### src/rtl/llc_snoop_responder.sv
// llc_snoop_responder: snoop lookup in the LLC tag/MESI array, MESI downgrade and HITM writeback.
// Define LLC_SNOOP_STATS_EN to add the cnt_nohit/cnt_hit/cnt_hitm result counters.
module llc_snoop_responder #(
    parameter int ADDR_SIZE = 32,
    parameter int LINE_SIZE = 64,
    parameter int N_WAY = 16,
    parameter int NUM_SETS = 16384,
    localparam int OFFSET_SIZE = $clog2(LINE_SIZE),
    localparam int INDEX_SIZE = $clog2(NUM_SETS),
    localparam int TAG_SIZE = ADDR_SIZE - OFFSET_SIZE - INDEX_SIZE,
    localparam int WAY_W = $clog2(N_WAY),
    localparam int EW = 2 + TAG_SIZE
) (
    input  logic                  clk,
    input  logic                  rst,
    input  logic                  snp_valid,
    output logic                  snp_ready,
    input  logic [1:0]            snp_op,
    input  logic [ADDR_SIZE-1:0]  snp_addr,
    output logic                  res_valid,
    output logic [1:0]            res_code,
    output logic                  tag_rd_en,
    output logic [INDEX_SIZE-1:0] tag_rd_idx,
    input  logic [N_WAY*EW-1:0]   tag_rd_data,
    output logic                  tag_wr_en,
    output logic [INDEX_SIZE-1:0] tag_wr_idx,
    output logic [WAY_W-1:0]      tag_wr_way,
    output logic [1:0]            tag_wr_mesi,
    output logic                  wb_req,
    output logic [ADDR_SIZE-1:0]  wb_addr,
    input  logic                  wb_ack
`ifdef LLC_SNOOP_STATS_EN
    ,
    output logic [31:0]           cnt_nohit,
    output logic [31:0]           cnt_hit,
    output logic [31:0]           cnt_hitm
`endif
);
    localparam logic [2:0] IDLE = 3'd0, LOOKUP = 3'd1, COMPARE = 3'd2, UPDATE = 3'd3, WB = 3'd4, RESP = 3'd5;
    localparam logic [1:0] NOHIT = 2'b00, HIT = 2'b01, HITM = 2'b10;
    localparam logic [1:0] ST_I = 2'b00, ST_S = 2'b01, ST_M = 2'b10;
    localparam logic [1:0] OP_READ = 2'b00, OP_RFO = 2'b10, OP_INV = 2'b11;

    logic [2:0] state;
    logic [1:0] op_r, code_r, mesi_r;
    logic [ADDR_SIZE-OFFSET_SIZE-1:0] line_r;
    logic [WAY_W-1:0] way_r, hit_way;
    logic wb_r, hit, nxt_wr, nxt_wb, is_m, is_s, rd, rfo, inv;
    logic [1:0] hit_mesi, nxt_code, nxt_mesi;
    logic unused_offset;

    assign unused_offset = ^snp_addr[OFFSET_SIZE-1:0];

    // Descending scan so the lowest matching way is the one left standing.
    always_comb begin
        hit = 1'b0;
        hit_mesi = ST_I;
        hit_way = '0;
        for (int w = N_WAY - 1; w >= 0; w--) begin
            if (tag_rd_data[w*EW+TAG_SIZE +: 2] != ST_I &&
                tag_rd_data[w*EW +: TAG_SIZE] == line_r[ADDR_SIZE-OFFSET_SIZE-1:INDEX_SIZE]) begin
                hit = 1'b1;
                hit_mesi = tag_rd_data[w*EW+TAG_SIZE +: 2];
                hit_way = WAY_W'(w);
            end
        end
    end

    assign is_m = hit_mesi == ST_M;
    assign is_s = hit_mesi == ST_S;
    assign rd = op_r == OP_READ;
    assign rfo = op_r == OP_RFO;
    assign inv = op_r == OP_INV;
    assign nxt_code = !hit ? NOHIT : (rd || rfo) ? (is_m ? HITM : HIT) : (inv && is_s) ? HIT : NOHIT;
    assign nxt_mesi = (rfo || inv) ? ST_I : ST_S;
    assign nxt_wr = hit && ((rd && !is_s) || rfo || (inv && is_s));
    assign nxt_wb = hit && (rd || rfo) && is_m;

    assign snp_ready = state == IDLE;
    assign tag_rd_en = state == LOOKUP;
    assign tag_wr_en = state == UPDATE;
    assign wb_req = state == WB;
    assign res_valid = state == RESP;
    assign res_code = res_valid ? code_r : NOHIT;
    assign tag_rd_idx = line_r[INDEX_SIZE-1:0];
    assign tag_wr_idx = line_r[INDEX_SIZE-1:0];
    assign tag_wr_way = way_r;
    assign tag_wr_mesi = mesi_r;
    assign wb_addr = {line_r, {OFFSET_SIZE{1'b0}}};

    always_ff @(posedge clk) begin
        if (rst) begin
            state <= IDLE;
            op_r <= '0;
            line_r <= '0;
            code_r <= NOHIT;
            mesi_r <= ST_I;
            way_r <= '0;
            wb_r <= 1'b0;
        end else begin
            case (state)
                IDLE: if (snp_valid) begin
                    state <= LOOKUP;
                    op_r <= snp_op;
                    line_r <= snp_addr[ADDR_SIZE-1:OFFSET_SIZE];
                end
                LOOKUP: state <= COMPARE;
                COMPARE: begin
                    state <= nxt_wr ? UPDATE : RESP;
                    code_r <= nxt_code;
                    mesi_r <= nxt_mesi;
                    way_r <= hit_way;
                    wb_r <= nxt_wb;
                end
                UPDATE: state <= wb_r ? WB : RESP;
                WB: if (wb_ack) state <= RESP;
                default: state <= IDLE;
            endcase
        end
    end

`ifdef LLC_SNOOP_STATS_EN
    always_ff @(posedge clk) begin
        if (rst) begin
            cnt_nohit <= '0;
            cnt_hit <= '0;
            cnt_hitm <= '0;
        end else if (res_valid) begin
            cnt_nohit <= cnt_nohit + 32'(code_r == NOHIT);
            cnt_hit <= cnt_hit + 32'(code_r == HIT);
            cnt_hitm <= cnt_hitm + 32'(code_r == HITM);
        end
    end
`endif
endmodule

### config.mk
export PLATFORM = ihp-sg13g2
export DESIGN_NAME = llc_snoop_responder
export DESIGN_NICKNAME = d
export VERILOG_FILES = /design/src/rtl/llc_snoop_responder.sv
export SDC_FILE = /design/constraint.sdc
export NUM_CORES = 1
export LEC_CHECK = 0
export BUFFER_PORTS_ARGS = -buffer_cell sg13g2_buf_4
export CORE_UTILIZATION = 53
export CTS_CLUSTER_DIAMETER = 80
export DETAILED_ROUTE_END_ITERATION = 6
export PLACE_DENSITY_LB_ADDON = 0.25
export SETUP_SLACK_MARGIN = 0.1
export SYNTH_ARGS = -nofsm -noshare
export SYNTH_HDL_FRONTEND = slang
export SYNTH_SLANG_ARGS = --single-unit
export TNS_END_PERCENT = 100
### constraint.sdc
create_clock -name clk -period 4.3 [get_ports clk]
set_clock_uncertainty 0.1 [all_clocks]
set_input_delay 0.43 -clock clk [delete_from_list [all_inputs] [get_ports clk]]
set_output_delay 0.43 -clock clk [all_outputs]
set_load 0.05 [all_outputs]
==> flow_metrics.env, run 1 <==
export IMPL_cts_sinks=38
export IMPL_track_usage=0.146
export IMPL_ys_ff_latch=38
export IMPL_cts_buffers=9
export IMPL_p_sw_mw=0.432
export IMPL_syn_area_per_cell_um2=13.0
export IMPL_status="completed"
export IMPL_grt_ovfl_total=0
export IMPL_tns_ns=0
export IMPL_ios=335
export IMPL_dieArea_um2=29700
export IMPL_slew_violations=0
export IMPL_syn_area_um2=10000
export IMPL_first_iter_violations=330
export IMPL_p_int_mw=0.873
export IMPL_hold_viol_final=0
export IMPL_slew_headroom=0.835
export IMPL_ant_nets=0
export IMPL_cts_setup_buffers=0
export IMPL_finalSetupViolCount=0
export IMPL_reg2reg_to="code_r[1]"
export IMPL_crit_start="line_r[18]"
export IMPL_finalPower_mw=1.31
export IMPL_synth_top_cell_area_share=0.219
export IMPL_clk_path_buf_depth=2
export IMPL_synth_distinct_cells=34
export IMPL_std_cell_rows=35
export IMPL_regArea_um2=1860
export IMPL_insertion_delay_ns=0.23
export IMPL_clockRootBuffer="buf_4"
export IMPL_drc=0
export IMPL_hp_class="register to register"
export IMPL_endpoint="code_r[1]"
export IMPL_io_buffers=321
export IMPL_wl_per_cell_um=29.8
export IMPL_yosys_area_top_type="xnor2_1"
export IMPL_antenna_found_initial=0
export IMPL_cts_resized=0
export IMPL_die_width_um=172
export IMPL_gp_congestion=0.620
export IMPL_p_comb_frac=0.459
export IMPL_r2r_cells=13
export IMPL_cts_htree_levels=3
export IMPL_hold_slack_ns=0.196
export IMPL_clockPowerShare=0.125
export IMPL_dp_hpwl_mm=28.8
export IMPL_tightest_slew_ns=0.414
export IMPL_p_seq_frac=0.416
export IMPL_yosys_warnings=1
export IMPL_r2r_start="line_r[18]"
export IMPL_cts_hold_buffers=0
export IMPL_tapCellCount=0
export IMPL_min_period_over_period=0.640
export IMPL_p_sw_frac=0.331
export IMPL_worst_endpoint_arrival_ns=2.76
export IMPL_postLayoutCoreUtil=0.788
export IMPL_fp_dieH_um=172
export IMPL_fill_cells=775
export IMPL_required_ns=4.30
export IMPL_path_clk_slew_ns=0.04
export IMPL_multi_input_area_um2=6870
export IMPL_ys_seq_area_frac=0.186
export IMPL_synthTopCellsByArea="xnor2_1 (22%), dfrbpq_1 (19%), nand2_1 (6.8%), nand4_1 (6.1%), xor2_1 (5.4%)"
export IMPL_fin_nets=1365
export IMPL_cts_tree="built"
export IMPL_rsz0062_at_grt="no"
export IMPL_antenna_cells=0
export IMPL_cp_max_fo=8
export IMPL_area_growth_pct=42.7
export IMPL_grt_max_degree=9
export IMPL_wl_mm=32.9
export IMPL_drive_above_1_share=0.308
export IMPL_fin_crit_ns=2.75
export IMPL_critPathLaunchType="register"
export IMPL_num_vias=6373
export IMPL_synth_cells=766
export IMPL_ir_drop_v=0.00202
export IMPL_cap_violations=0
export IMPL_max_freq_mhz=363
export IMPL_grt_pass1_vias=6509
export IMPL_crit_type="register to register"
export IMPL_cellPowerDensity_nw_per_um2=91.5
export IMPL_end_kind="register"
export IMPL_leakage_nw=367
export IMPL_via_per_inst=5.78
export IMPL_drv_fanout=0
export IMPL_core_area_um2=18100
export IMPL_drtPass1Iterations=4
export IMPL_start_util=0.552
export IMPL_reg2reg_slack_ns=1.55
export IMPL_grt_pass1_wl_mm=48.1
## cell families (layout without fill, tap and decap cells)
logic type / Yosys count / count (layout) / share of synthesized area
AND/OR/NAND/NOR: 347 / 347 / 0.324
other: 2 / 45 / 0.00145
buffers and inverters: 99 / 393 / 0.125
flip-flops: 38 / 38 / 0.186
XOR/XNOR: 188 / 188 / 0.273
AO/OA/AOI/OAI: 92 / 92 / 0.0897
## critical path, cell delays in order, from the launching register on
cell and delay (ns):
dfrbpq_1 0.34, buf_1 0.32, buf_1 0.29, xnor2_1 0.16
nand4_1 0.18, nor4_1 0.28, nand2_1 0.11, nand3_1 0.08
a21oi_1 0.10, o21ai_1 0.20, nand2_1 0.09, a221oi_1 0.21
nand2_1 0.11, a21oi_2 0.06
## state kept, by name (all words and copies together), names as in the netlist
signal	cells
line_r	26
tag_wr_way	4
state	3
code_r	2
op_r	2
tag_wr_mesi	1
## power groups by stage
stage                     clock network (mW)  registers (mW)  logic [mW]
after detailed placement                   0           0.548       0.591
after floorplan                            0           0.562       0.364
after CTS                              0.165           0.542       0.594
after global placement                     0           0.547       0.579
final                                  0.163           0.543       0.600
after global routing                   0.179           0.546       0.642
## area by class of cell
cell class / count / share of cell area
Clock buffer: 9 / 0.00916
Tie cell: 45 / 0.0229
Clock inverter: 2 / 0.000763
Sequential cell: 38 / 0.131
Multi-Input combinational cell: 627 / 0.481
Inverter: 18 / 0.00687
Timing Repair Buffer: 364 / 0.349
## placed cells by master (no fill, tap or decap), types with 5 or more instances in the layout
cell type	count
a221oi_1	5
tielo	7
nor4_1	23
buf_1	43
or4_1	10
nor3_1	16
nand3_1	28
and2_1	11
nand2b_1	31
nand2_1	94
xor2_1	37
nor2b_1	23
tiehi	38
xnor2_1	151
nor2_1	28
nor4_2	6
a21oi_1	43
dfrbpq_1	38
nand4_1	56
o21ai_1	35
buf_4	330
inv_1	20
or2_1	11
## metal layers
metal / routed length [um] / track usage / vias to the layer above / share of wire
Metal4: 1810 / 0.0130 / 6 / 0.055
Metal5: 48 / 0 / - / 0.0015
Metal2: 16000 / 0.354 / 2910 / 0.49
Metal1: - / - / 3221 / -
Metal3: 15000 / 0.231 / 236 / 0.46
## cells in the mapped netlist, drive strengths merged
master,number
nand3,28
nor2,28
xnor2,151
a21o,4
nor2b,23
or2,11
buf,81
o21ai,35
a22oi,2
a21oi,46
or3,2
nand3b,4
a221oi,5
nor3,16
nand2b,32
xor2,37
tielo,1
and2,11
and4,1
inv,18
tiehi,1
or4,10
dfrbpq,38
nor4,29
and3,2
nand2,94
nand4,56
## how the worst min path moves through the flow
stage | endpoint | cells after the start | from
4_1_cts | code_r[0] | 2 | code_r[0]
3_5_place_dp | code_r[0] | 2 | code_r[0]
3_3_place_gp | code_r[0] | 2 | code_r[0]
6_report | code_r[0] | 2 | code_r[0]
5_1_grt | code_r[0] | 2 | code_r[0]
2_1_floorplan | code_r[0] | 2 | code_r[0]
## metrics by stage
stage / setup WS, ns / std cells / area, um2
final: 1.55 / 1103 / 14300
after floorplan: 2.29 / 809 / 10300
after CTS: 1.56 / 1103 / 14300
after global placement: 1.63 / 1092 / 14100
after global routing: 1.34 / 1103 / 14300
after detailed placement: 1.59 / 1092 / 14100
Note: power is estimated with default switching activity, not from simulation.
==> run 2, diff against run 1 <==
- CORE_UTILIZATION: 53 -> 49
- clock period: 4.3 -> 2.8 ns (I/O delays scaled with it)
==> flow_metrics.env, run 2 (synthesis gave the netlist of run 1 again) <==
export IMPL_status="completed"
export IMPL_postLayoutCoreUtil=0.727
export IMPL_tightest_slew_ns=0.348
export IMPL_fp_dieH_um=178
export IMPL_cts_tree="built"
export IMPL_slew_headroom=0.861
export IMPL_dieArea_um2=31600
export IMPL_cts_sinks=38
export IMPL_routedLengthmetal2_mm=16.5
export IMPL_fin_crit_ns=2.47
export IMPL_cellPowerDensity_nw_per_um2=149
export IMPL_drive_above_1_share=0.315
export IMPL_reg2reg_slack_ns=0.33
export IMPL_finalPower_mw=2.16
export IMPL_insertion_delay_ns=0.17
export IMPL_start_util=0.501
export IMPL_track_usage=0.135
export IMPL_gp_congestion=0.612
export IMPL_wl_mm=32.5
export IMPL_hold_viol_final=0
export IMPL_rsz0062_at_grt="no"
export IMPL_cap_violations=0
export IMPL_min_period_over_period=0.882
export IMPL_antenna_found_initial=0
export IMPL_cts_setup_buffers=0
export IMPL_p_seq_frac=0.383
export IMPL_grt_max_degree=9
export IMPL_worst_endpoint_arrival_ns=2.40
export IMPL_hp_class="input pin to register"
export IMPL_grt_ovfl_total=0
export IMPL_grt_pass1_vias=6530
export IMPL_wl_per_cell_um=29.1
export IMPL_r2r_start="line_r[21]"
export IMPL_final_common_cell="buf_4"
export IMPL_cts_buffers=9
export IMPL_top_register="line_r"
export IMPL_clockPowerShare=0.185
export IMPL_leakage_nw=448
export IMPL_num_vias=6278
export IMPL_first_iter_violations=398
export IMPL_min_from="rst"
export IMPL_most_common_layout_cells="buf_4 (323), xnor2_1 (151), nand2_1 (94), nand4_1 (56), buf_1 (45)"
export IMPL_tns_ns=0
export IMPL_ir_drop_v=0.00707
export IMPL_largest_reg_flops=26
export IMPL_antenna_cells=0
export IMPL_end_kind="register"
export IMPL_tapCellCount=0
export IMPL_max_freq_mhz=405
export IMPL_crit_start="line_r[21]"
export IMPL_finalSetupViolCount=0
export IMPL_p_comb_frac=0.432
export IMPL_cts_htree_levels=3
export IMPL_io_buffers=321
export IMPL_drc=0
export IMPL_fin_nets=1378
export IMPL_via_per_inst=5.63
export IMPL_grt_pass1_wl_mm=47.6
export IMPL_std_cell_rows=37
export IMPL_die_width_um=178
export IMPL_drtPass1Iterations=5
export IMPL_ios=335
export IMPL_area_growth_pct=45.1
export IMPL_clk_path_buf_depth=2
export IMPL_crit_type="register to register"
export IMPL_dr_wl_metal3_mm=14.8
export IMPL_dp_hpwl_mm=28.8
export IMPL_drv_fanout=0
export IMPL_route_metal4_wl_mm=1.15
export IMPL_critPathLaunchType="register"
export IMPL_slew_violations=0
export IMPL_cp_max_fo=8
export IMPL_clockRootBuffer="buf_8"
export IMPL_path_clk_slew_ns=0.03
export IMPL_p_sw_frac=0.320
export IMPL_cts_hold_buffers=0
export IMPL_core_area_um2=19900
export IMPL_p_int_mw=1.47
export IMPL_required_ns=2.73
export IMPL_ant_nets=0
export IMPL_p_sw_mw=0.692
export IMPL_cts_resized=0
==> run 2: changes by cell type in the layout (fill, tap and decap cells not counted) <==
cell   before  now
buf_4     330  323
buf_8       0   11
buf_2       0    7
buf_1      43   45
==> run 2: worst paths after layout <==
check / end / cells past startpoint
worst max-delay path: state[1] / 12
worst min-delay path: line_r[24] / 2
worst max register to register: state[1] / 12
worst min register to register: code_r[0] / 2
==> run 2: critical path: stages (launching register included) <==
cell and delay, ns:
dfrbpq_1 0.34, buf_1 0.34, xor2_1 0.16, or4_1 0.22
nor4_2 0.22, a21oi_1 0.12, o21ai_1 0.15, a21oi_2 0.09
o21ai_1 0.10, a21o_1 0.16, nand3_1 0.11, and2_1 0.11
o21ai_1 0.11
==> run 2: final cells by class <==
class,instances,area (um2)
timing repair buffer,377,5130
clock inverter,2,10.9
tie,45,327
clock buffer,9,212
fill,1030,5440
sequential,38,1860
multi-input combinational,627,6870
inverter,18,98.0
==> run 2: power groups by stage <==
stage / clock (mW) / sequential, mW / combinational [mW]
global placement: 0 / 0.834 / 0.911
finish: 0.400 / 0.828 / 0.936
global route: 0.427 / 0.835 / 1.00
floorplan: 0 / 0.864 / 0.559
detailed placement: 0 / 0.835 / 0.925
CTS: 0.405 / 0.829 / 0.929
==> run 2: metrics by stage <==
stage	cell area, um2	std cells	setup WS, ns	hold slack [ns]
5_1_grt	14500	1116	0.119	0.145
6_report	14500	1116	0.331	0.156
4_1_cts	14500	1116	0.346	0.150
3_5_place_dp	14300	1105	0.374	0.193
3_3_place_gp	14300	1105	0.417	0.188
2_1_floorplan	10300	809	0.789	0.165
==> run 2: per-layer routing <==
metal   vias to the layer above  global-route usage  part of all wire
Metal5                        -                   0            0.0011
Metal4                        6             0.00114             0.035
Metal3                      178               0.216              0.45
Metal2                     2837               0.336              0.51
Metal1                     3257                   -                 -
==> run 3, diff against run 2 <==
- CORE_UTILIZATION: 49 -> 50
- CTS_BUF_LIST: not set -> sg13g2_buf_4 sg13g2_buf_8
==> flow_metrics.env, run 3 (synthesis gave the netlist of run 1 again) <==
export IMPL_status="completed"
export IMPL_grt_max_degree=9
export IMPL_io_buffers=321
export IMPL_most_common_layout_cells="buf_4 (322), xnor2_1 (151), nand2_1 (94), nand4_1 (56), a21oi_1 (43)"
export IMPL_cts_resized=0
export IMPL_insertion_delay_ns=0.17
export IMPL_slew_violations=0
export IMPL_hp_class="input pin to register"
export IMPL_critical_path_most_common_cell="nand4_1"
export IMPL_fin_crit_ns=2.42
export IMPL_path_buf_inv=2
export IMPL_cts_tree="built"
export IMPL_first_iter_violations=287
export IMPL_track_usage=0.138
export IMPL_setup_slack_ns=0.385
export IMPL_placed_area_um2=14200
export IMPL_max_stage_delay_ns=0.38
export IMPL_via_per_inst=5.65
export IMPL_wl_mm=32.4
export IMPL_largest_reg_flops=26
export IMPL_start_util=0.506
export IMPL_end_kind="register"
export IMPL_min_period_over_period=0.863
export IMPL_cts_htree_levels=3
export IMPL_grt_pass1_wl_mm=47.8
export IMPL_std_cell_rows=37
export IMPL_cts_buffers=9
export IMPL_max_freq_mhz=414
export IMPL_core_area_um2=19700
export IMPL_required_ns=2.75
export IMPL_crit_chain="buf_1, xnor2_1, nand4_1, nor4_1, nand4_1, o21ai_1, inv_1, a221oi_1, nand2_1, a21oi_2"
export IMPL_cp_max_fo=8
export IMPL_tns_ns=0
export IMPL_cts_hold_buffers=0
export IMPL_drive_above_1_share=0.315
export IMPL_cp_top_family="simple AND/OR/NAND/NOR gates"
export IMPL_ant_nets=0
export IMPL_r2r_start="line_r[20]"
export IMPL_crit_type="register to register"
export IMPL_die_width_um=176
export IMPL_rsz0062_at_grt="no"
export IMPL_r2r_cells=10
export IMPL_dieArea_um2=31100
export IMPL_layout_cells_non_filler=1112
export IMPL_tapCellCount=0
export IMPL_min_from="rst"
export IMPL_fp_dieH_um=176
export IMPL_area_growth_pct=44.6
export IMPL_slowest_stage="dfrbpq_1"
export IMPL_worst_endpoint_arrival_ns=2.36
export IMPL_slew_headroom=0.843
export IMPL_place_ws_ns=0.428
export IMPL_min_to="line_r[6]"
export IMPL_ir_drop_v=0.00773
export IMPL_grt_ovfl_total=0
export IMPL_cts_sinks=38
export IMPL_cts_setup_buffers=0
export IMPL_clk_path_buf_depth=2
export IMPL_final_common_cell="buf_4"
export IMPL_drc=0
export IMPL_hold_viol_final=0
export IMPL_finalSetupViolCount=0
export IMPL_clockRootBuffer="buf_8"
export IMPL_path_clk_slew_ns=0.03
export IMPL_cap_violations=0
export IMPL_stdcell_area_um2=14400
export IMPL_antenna_cells=0
export IMPL_wl_per_cell_um=29.1
export IMPL_grt_pass1_vias=6588
export IMPL_fin_nets=1374
export IMPL_drtPass1Iterations=4
export IMPL_critPathLaunchType="register"
export IMPL_reg2reg_to="code_r[1]"
export IMPL_cellPowerDensity_nw_per_um2=149
export IMPL_tightest_slew_ns=0.394
export IMPL_gp_congestion=0.605
export IMPL_ios=335
export IMPL_reg2reg_slack_ns=0.38
export IMPL_leakage_nw=445
export IMPL_dp_cells=1101
export IMPL_top_register="line_r"
export IMPL_min_path_cells=2
export IMPL_drv_fanout=0
export IMPL_antenna_found_initial=0
export IMPL_dp_hpwl_mm=28.8
export IMPL_num_vias=6278
-- run 3: cell types whose count changed in the layout (fill, tap and decap cells not counted), sizes merged --
| cell | previous run | this run |
|---|---|---|
| buf | 386 | 382 |
-- run 3: power by group --
part	switching (mW)	internal [mW]
logic	0.479	0.443
clock network	0.148	0.238
registers	0.0513	0.788
-- run 3: worst max-delay path by stage --
stage	startpoint	end	slack (ns)	cells past startpoint
2_1_floorplan	line_r[14]	code_r[1]	0.79	13
3_3_place_gp	line_r[15]	tag_wr_way[0]	0.45	12
5_1_grt	line_r[20]	code_r[1]	0.11	10
6_report	line_r[20]	code_r[1]	0.38	10
4_1_cts	line_r[23]	state[2]	0.41	12
3_5_place_dp	line_r[23]	state[2]	0.43	12
-- run 3: final cells by class --
| cell class | count | area, um2 |
|---|---|---|
| clock inverters | 2 | 10.9 |
| tie cells | 45 | 327 |
| clock buffers | 9 | 212 |
| inverters | 18 | 98.0 |
| fillers | 971 | 5290 |
| flip-flops and latches | 38 | 1860 |
| repair buffers | 373 | 5070 |
| multi-input cells | 627 | 6870 |
-- run 3: routing by layer --
layer	vias to the layer above	track usage	routed length, um
Metal5	-	0	0
Metal4	0	0.0102	1600
Metal3	193	0.218	14500
Metal2	2838	0.339	16300
Metal1	3247	-	-
-- run 3: stage by stage --
stage          utilization  power [mW]  hold WS [ns]
2_1_floorplan            -        1.42         0.165
3_3_place_gp         0.721        1.74         0.186
3_5_place_dp         0.721        1.76         0.179
4_1_cts              0.732        2.15         0.138
5_1_grt              0.732        2.25         0.135
6_report             0.732        2.15         0.151
